File: src/rtl/bram_mp_pkg.sv
// Shared types and helpers for the multi-port block RAM with clear sequencer.
package bram_mp_pkg;

    typedef enum logic {
        ST_INIT = 1'b0,
        ST_RUN  = 1'b1
    } state_t;

    // Widest word the parity helper accepts; callers zero-extend into it.
    localparam int unsigned PAR_MAX_W = 1024;

    function automatic logic par_even(input logic [PAR_MAX_W-1:0] data);
        return ^data;
    endfunction

    function automatic int unsigned slice_lo(input int unsigned idx, input int unsigned width);
        return idx * width;
    endfunction

endpackage

File: src/rtl/bram_mp_init_seq.sv
// Clear sequencer: sweeps every address once after reset or CLEAR, then holds RUN.
module bram_mp_init_seq
    import bram_mp_pkg::*;
#(
    parameter int ADDR_W = 5,
    parameter int DEPTH  = 32
) (
    input  logic              i_clk,
    input  logic              i_rst,
    input  logic              i_clear,
    output logic              o_ready,
    output logic              o_sweep_we,
    output logic [ADDR_W-1:0] o_sweep_addr,
    output logic              o_busy
);

    localparam logic [ADDR_W-1:0] LAST = ADDR_W'(DEPTH - 1);

    state_t            r_state;
    state_t            w_state_nxt;
    logic [ADDR_W-1:0] r_cnt;
    logic [ADDR_W-1:0] w_cnt_nxt;

    always_ff @(posedge i_clk or posedge i_rst) begin
        if (i_rst) begin
            r_state <= ST_INIT;
            r_cnt   <= '0;
        end else begin
            r_state <= w_state_nxt;
            r_cnt   <= w_cnt_nxt;
        end
    end

    always_comb begin
        w_state_nxt = r_state;
        w_cnt_nxt   = r_cnt;
        case (r_state)
            ST_INIT: begin
                if (i_clear) begin
                    w_cnt_nxt = '0;
                end else if (r_cnt == LAST) begin
                    w_state_nxt = ST_RUN;
                    w_cnt_nxt   = '0;
                end else begin
                    w_cnt_nxt = r_cnt + 1'b1;
                end
            end
            ST_RUN: begin
                if (i_clear) begin
                    w_state_nxt = ST_INIT;
                    w_cnt_nxt   = '0;
                end
            end
            default: ;
        endcase
    end

    assign o_ready      = (r_state == ST_RUN);
    assign o_busy       = (r_state == ST_INIT);
    assign o_sweep_we   = (r_state == ST_INIT);
    assign o_sweep_addr = r_cnt;

endmodule

File: src/rtl/bram_mp_init.sv
// NUM_RD-read / 1-write block RAM with hardware clear sweep and selectable collision mode.
// Define BRAM_MP_PARITY_EN to store an even-parity bit per word and report read parity errors.
module bram_mp_init
    import bram_mp_pkg::*;
#(
    parameter int ADDR_W      = 5,
    parameter int DATA_W      = 32,
    parameter int DEPTH       = 32,
    parameter int NUM_RD      = 3,
    parameter int WRITE_FIRST = 0
) (
    input  logic                     CLK,
    input  logic                     RST,
    input  logic                     CLEAR,
    output logic                     READY,
    input  logic                     WR_EN,
    input  logic [ADDR_W-1:0]        WR_ADDR,
    input  logic [DATA_W-1:0]        WR_VAL,
    input  logic [NUM_RD-1:0]        RD_EN,
    input  logic [NUM_RD*ADDR_W-1:0] RD_ADDR,
    output logic [NUM_RD*DATA_W-1:0] DOUT,
    output logic [NUM_RD-1:0]        DOUT_RDY,
    output logic [NUM_RD-1:0]        DOUT_PERR
);

`ifdef BRAM_MP_PARITY_EN
    localparam int MEM_W = DATA_W + 1;
`else
    localparam int MEM_W = DATA_W;
`endif
    localparam logic [ADDR_W:0] DEPTH_X = (ADDR_W + 1)'(DEPTH);

    logic [MEM_W-1:0]  r_mem [DEPTH];
    logic              w_sweep_we;
    logic [ADDR_W-1:0] w_sweep_addr;
    logic              w_busy;
    logic              w_we;
    logic [ADDR_W-1:0] w_wa;
    logic [MEM_W-1:0]  w_wd;
    logic [MEM_W-1:0]  w_user_wd;

    bram_mp_init_seq #(
        .ADDR_W (ADDR_W),
        .DEPTH  (DEPTH)
    ) u_seq (
        .i_clk        (CLK),
        .i_rst        (RST),
        .i_clear      (CLEAR),
        .o_ready      (READY),
        .o_sweep_we   (w_sweep_we),
        .o_sweep_addr (w_sweep_addr),
        .o_busy       (w_busy)
    );

`ifdef BRAM_MP_PARITY_EN
    assign w_user_wd = {par_even(PAR_MAX_W'(WR_VAL)), WR_VAL};
`else
    assign w_user_wd = WR_VAL;
`endif

    // The sweep owns the write port while busy; user writes to out-of-range addresses are dropped.
    always_comb begin
        w_we = 1'b0;
        w_wa = WR_ADDR;
        w_wd = w_user_wd;
        if (w_busy) begin
            w_we = w_sweep_we;
            w_wa = w_sweep_addr;
            w_wd = '0;
        end else begin
            w_we = WR_EN && ({1'b0, WR_ADDR} < DEPTH_X);
        end
    end

    always_ff @(posedge CLK) begin
        if (w_we) begin
            r_mem[w_wa] <= w_wd;
        end
    end

    for (genvar i = 0; i < NUM_RD; i++) begin : g_rd
        logic [ADDR_W-1:0] w_ra;
        logic              w_in;
        logic              w_rd;
        logic              w_perr;
        logic [MEM_W-1:0]  w_word;
        logic [DATA_W-1:0] r_dout;
        logic              r_rdy;
        logic              r_perr;

        assign w_ra = RD_ADDR[slice_lo(i, ADDR_W) +: ADDR_W];
        assign w_in = ({1'b0, w_ra} < DEPTH_X);
        assign w_rd = RD_EN[i] && !w_busy;

        always_comb begin
            w_word = '0;
            if (w_in) begin
                if ((WRITE_FIRST != 0) && w_we && (w_wa == w_ra)) begin
                    w_word = w_wd;
                end else begin
                    w_word = r_mem[w_ra];
                end
            end
        end

`ifdef BRAM_MP_PARITY_EN
        assign w_perr = w_in && (par_even(PAR_MAX_W'(w_word[DATA_W-1:0])) != w_word[DATA_W]);
`else
        assign w_perr = 1'b0;
`endif

        always_ff @(posedge CLK or posedge RST) begin
            if (RST) begin
                r_dout <= '0;
                r_rdy  <= 1'b0;
                r_perr <= 1'b0;
            end else begin
                r_rdy  <= w_rd;
                r_perr <= w_rd && w_perr;
                if (w_rd) begin
                    r_dout <= w_word[DATA_W-1:0];
                end
            end
        end

        assign DOUT[slice_lo(i, DATA_W) +: DATA_W] = r_dout;
        assign DOUT_RDY[i]  = r_rdy;
        assign DOUT_PERR[i] = r_perr;
    end

endmodule
File: config.mk
export PLATFORM = asap7
export DESIGN_NAME = bram_mp_init
export DESIGN_NICKNAME = d
export VERILOG_FILES = /design/src/rtl/bram_mp_pkg.sv /design/src/rtl/bram_mp_init_seq.sv /design/src/rtl/bram_mp_init.sv
export SDC_FILE = /design/constraint.sdc
export NUM_CORES = 2
export LEC_CHECK = 0
export BUFFER_PORTS_ARGS = -buffer_cell BUFx2_ASAP7_75t_R
export CAP_MARGIN = 20
export CORE_MARGIN = 1
export CORE_UTILIZATION = 55
export CORNER = BC
export CTS_BUF_LIST = BUFx4_ASAP7_75t_R
export DETAILED_ROUTE_END_ITERATION = 7
export GPL_ROUTABILITY_DRIVEN = 0
export GPL_TIMING_DRIVEN = 0
export PLACE_DENSITY = 0.76
export SLEW_MARGIN = 10
export SYNTH_ARGS = -nofsm -noshare
export SYNTH_HDL_FRONTEND = slang
export SYNTH_SLANG_ARGS = --single-unit
export TNS_END_PERCENT = 50
File: constraint.sdc
# times in ps, capacitances in fF
create_clock -name CLK -period 580 [get_ports CLK]
set_input_delay 116 -clock CLK [delete_from_list [all_inputs] [get_ports CLK]]
set_output_delay 116 -clock CLK [all_outputs]
set_load 1 [all_outputs]
==> run metrics <==
ANT cells 0; core area 1870 um^2; area leader, netlist DFFHQNx1; Clock Sink Count 1129; routed len/inst 5.66 um; vias in the first global route 85500; status complete, no violations; Via density 11.0; Cell Area, Placed 1060 um^2; WL final 56100 um; DP HPWL 39700 um; DR DRC count 0; final setup TNS 0 ps; WL M4 13800 um; Layout area overhead 5.74%; worst skew pair latency 111 ps; post-synthesis sequential area ratio 32.7%; Synth Cell Area 1040 um^2; path depth of the worst reg2reg path 8; headroom to the max-slew limit 50.8%; Port Buffers 147; initial core utilization 55.3%; CP arrival 287 ps; Setup Skew 10.7 ps; Syn. warnings 1; Vias 109000; Root Driver BUFx4; top-area cell type share of the netlist area 28.8%; Yosys cell types 35; RSZ-0062 raised after global routing no; synth top area cells DFFHQNx1 (29%), NAND2x1 (14%), OA211x2 (13%); io pins 162; Multi-input gate area 598 um^2; mean post-synth cell area 0.116 um^2; Remaining Overflow, GRT 0; 1st-iter DRT viols 4877; clk slew on worst S/H paths 14 ps; H-tree depth 4; largest net degree at the start of global routing 48; DP Worst Slack 214 ps; Final Cycle Share 69.5%; Max Slew Vio Count 0; setup ws final 177 ps; Data required, critical path 464 ps; first-pass GRT wire length 69800 um; Post-synth top cells NAND2x1 (1617), AO21x1 (1407), OA211x2 (1128); Slew @ Worst Pin 157 ps; Cells after Synth 8919; fin crit period 403 ps; Power Density 7450 nW/um^2; clk buf depth 3; FF-to-FF End r_mem[11][27]$_DFFE_PP_; post-route ant nets 0; die width 45.4 um; share of cells above drive strength 1 31.7%; Async SR Flop Fraction 9.30%; Die ar. 2060 um^2; worst r2r src u_seq.o_ready$_DFF_PP0_; die height 45.4 um; Hold Path Class primary input to asynchronous set/reset pin; Setup CP Type flop to output port; flop2flop setup slack 257 ps; nets 9428; max cap viols 0; hold slack 15.1 ps; final hold vios 0; Max rail drop VDD 3.66 mV; M2 WL 12100 um; leakage 723 nW; Filler cells 10300; Main synth FF type DFFHQNx1; cell with the most instances after synthesis NAND2x1; Post-Layout Inst Area 1100 um^2; GRT Util Overall 30.8%; flop and latch count out of synthesis 1129; post-CTS sizing 0; Crit. End Element output port; number of CTS-inserted buffers 193; Worst Path Max Fanout 10; Seq. cell area 338 um^2; Rows 160; CP startpoint kind flop; Post-CTS Setup Inserts 0; M3 wire len 20400 um; # hold bufs at CTS 0; fmax 2480 MHz; CTS tree built; final setup violation count 0; Pre-Repair DR Iteration Count 8
==> final cells by class <==
type                            count  share of cell area (%)
Buffer                            886                    6.50
Clock buffer                      274                    2.55
Clock inverter                     63                   0.349
Inverter                          642                    2.58
Multi-Input combinational cell   6260                    54.6
Sequential cell                  1129                    30.9
Tap cell                          401                    1.07
Tie cell                          108                   0.431
Timing Repair Buffer              149                    1.04
==> where the power goes <==
group / internal, mW / switching (mW)
sequential: 3.33 / 0.367
combinational: 0.964 / 1.14
clock: 1.15 / 1.21
total: 5.44 / 2.72
==> worst max-delay path by stage <==
stage	from	end	slack, ps	depth (start not counted)
after floorplan	RST	g_rd[0].r_dout[0]$_DFFE_PP0P_	271	1
after global placement	RST	g_rd[2].r_dout[21]$_DFFE_PP0P_	149	2
after detailed placement	RD_ADDR[6]	g_rd[1].r_dout[28]$_DFFE_PP0P_	214	9
after CTS	u_seq.o_ready$_DFF_PP0_	READY	167	4
after global routing	u_seq.o_ready$_DFF_PP0_	READY	160	4
final	u_seq.o_ready$_DFF_PP0_	READY	177	4
==> critical path: stages, from the launching register on <==
cell         delay [ps]
DFFASRHQNx1          55
INVx3                24
BUFx2                36
BUFx2                36
BUFx2                21
==> sequential cells by signal, summed over array words and instances, names as in the netlist <==
name and count:
u_seq.o_ready 1, g_rd.r_rdy 3, r_mem 1024, u_seq.o_sweep_addr 5, g_rd.r_dout 96
==> logic make-up (layout without fill, tap and decap cells) <==
logic type	after synthesis	after routing	share of synthesized area [%]
buffers and inverters	1528	2014	9.60
other	2	108	0.00844
flip-flops	1129	1129	32.7
AO/OA/AOI/OAI	3025	3025	29.6
AND/OR/NAND/NOR	3234	3234	28.1
XOR/XNOR	1	1	0.0155
==> metrics by stage <==
step	util [%]	cells	total power, mW
4_1_cts	58.5	9912	7.96
2_1_floorplan	-	9025	5.28
6_report	58.5	9912	8.17
3_5_place_dp	56.8	9575	5.76
5_1_grt	58.5	9912	8.18
3_3_place_gp	56.8	9573	5.73
==> cells in the final DEF (no fill, tap or decap), types with 33 or more instances in the layout <==
cell / synthesis / layout
BUFx6f: 47 / 47
NOR2x1: 1009 / 1009
AND5x1: 61 / 61
BUFx2: 657 / 804
AND4x1: 33 / 33
AO21x1: 1407 / 1407
OR4x1: 377 / 377
DFFASRHQNx1: 105 / 105
DFFHQNx1: 1024 / 1024
TIEHIx1: 1 / 105
OA21x2: 422 / 422
INVx1: 635 / 642
INVx2: 6 / 51
BUFx4: 0 / 274
AND2x2: 59 / 59
OA211x2: 1128 / 1128
BUFx3: 162 / 162
NAND2x1: 1617 / 1617
==> layer usage <==
metal / vias up / track usage, % / share of wire, %
M1: 31500 / - / -
M2: 52100 / 52.3 / 22
M3: 17200 / 49.4 / 36
M4: 6021 / 28.0 / 25
M5: 1552 / 22.4 / 13
M6: 240 / 4.87 / 3.8
M7: - / 1.68 / 0.83
No activity file was read; power rests on OpenSTA's default activity.
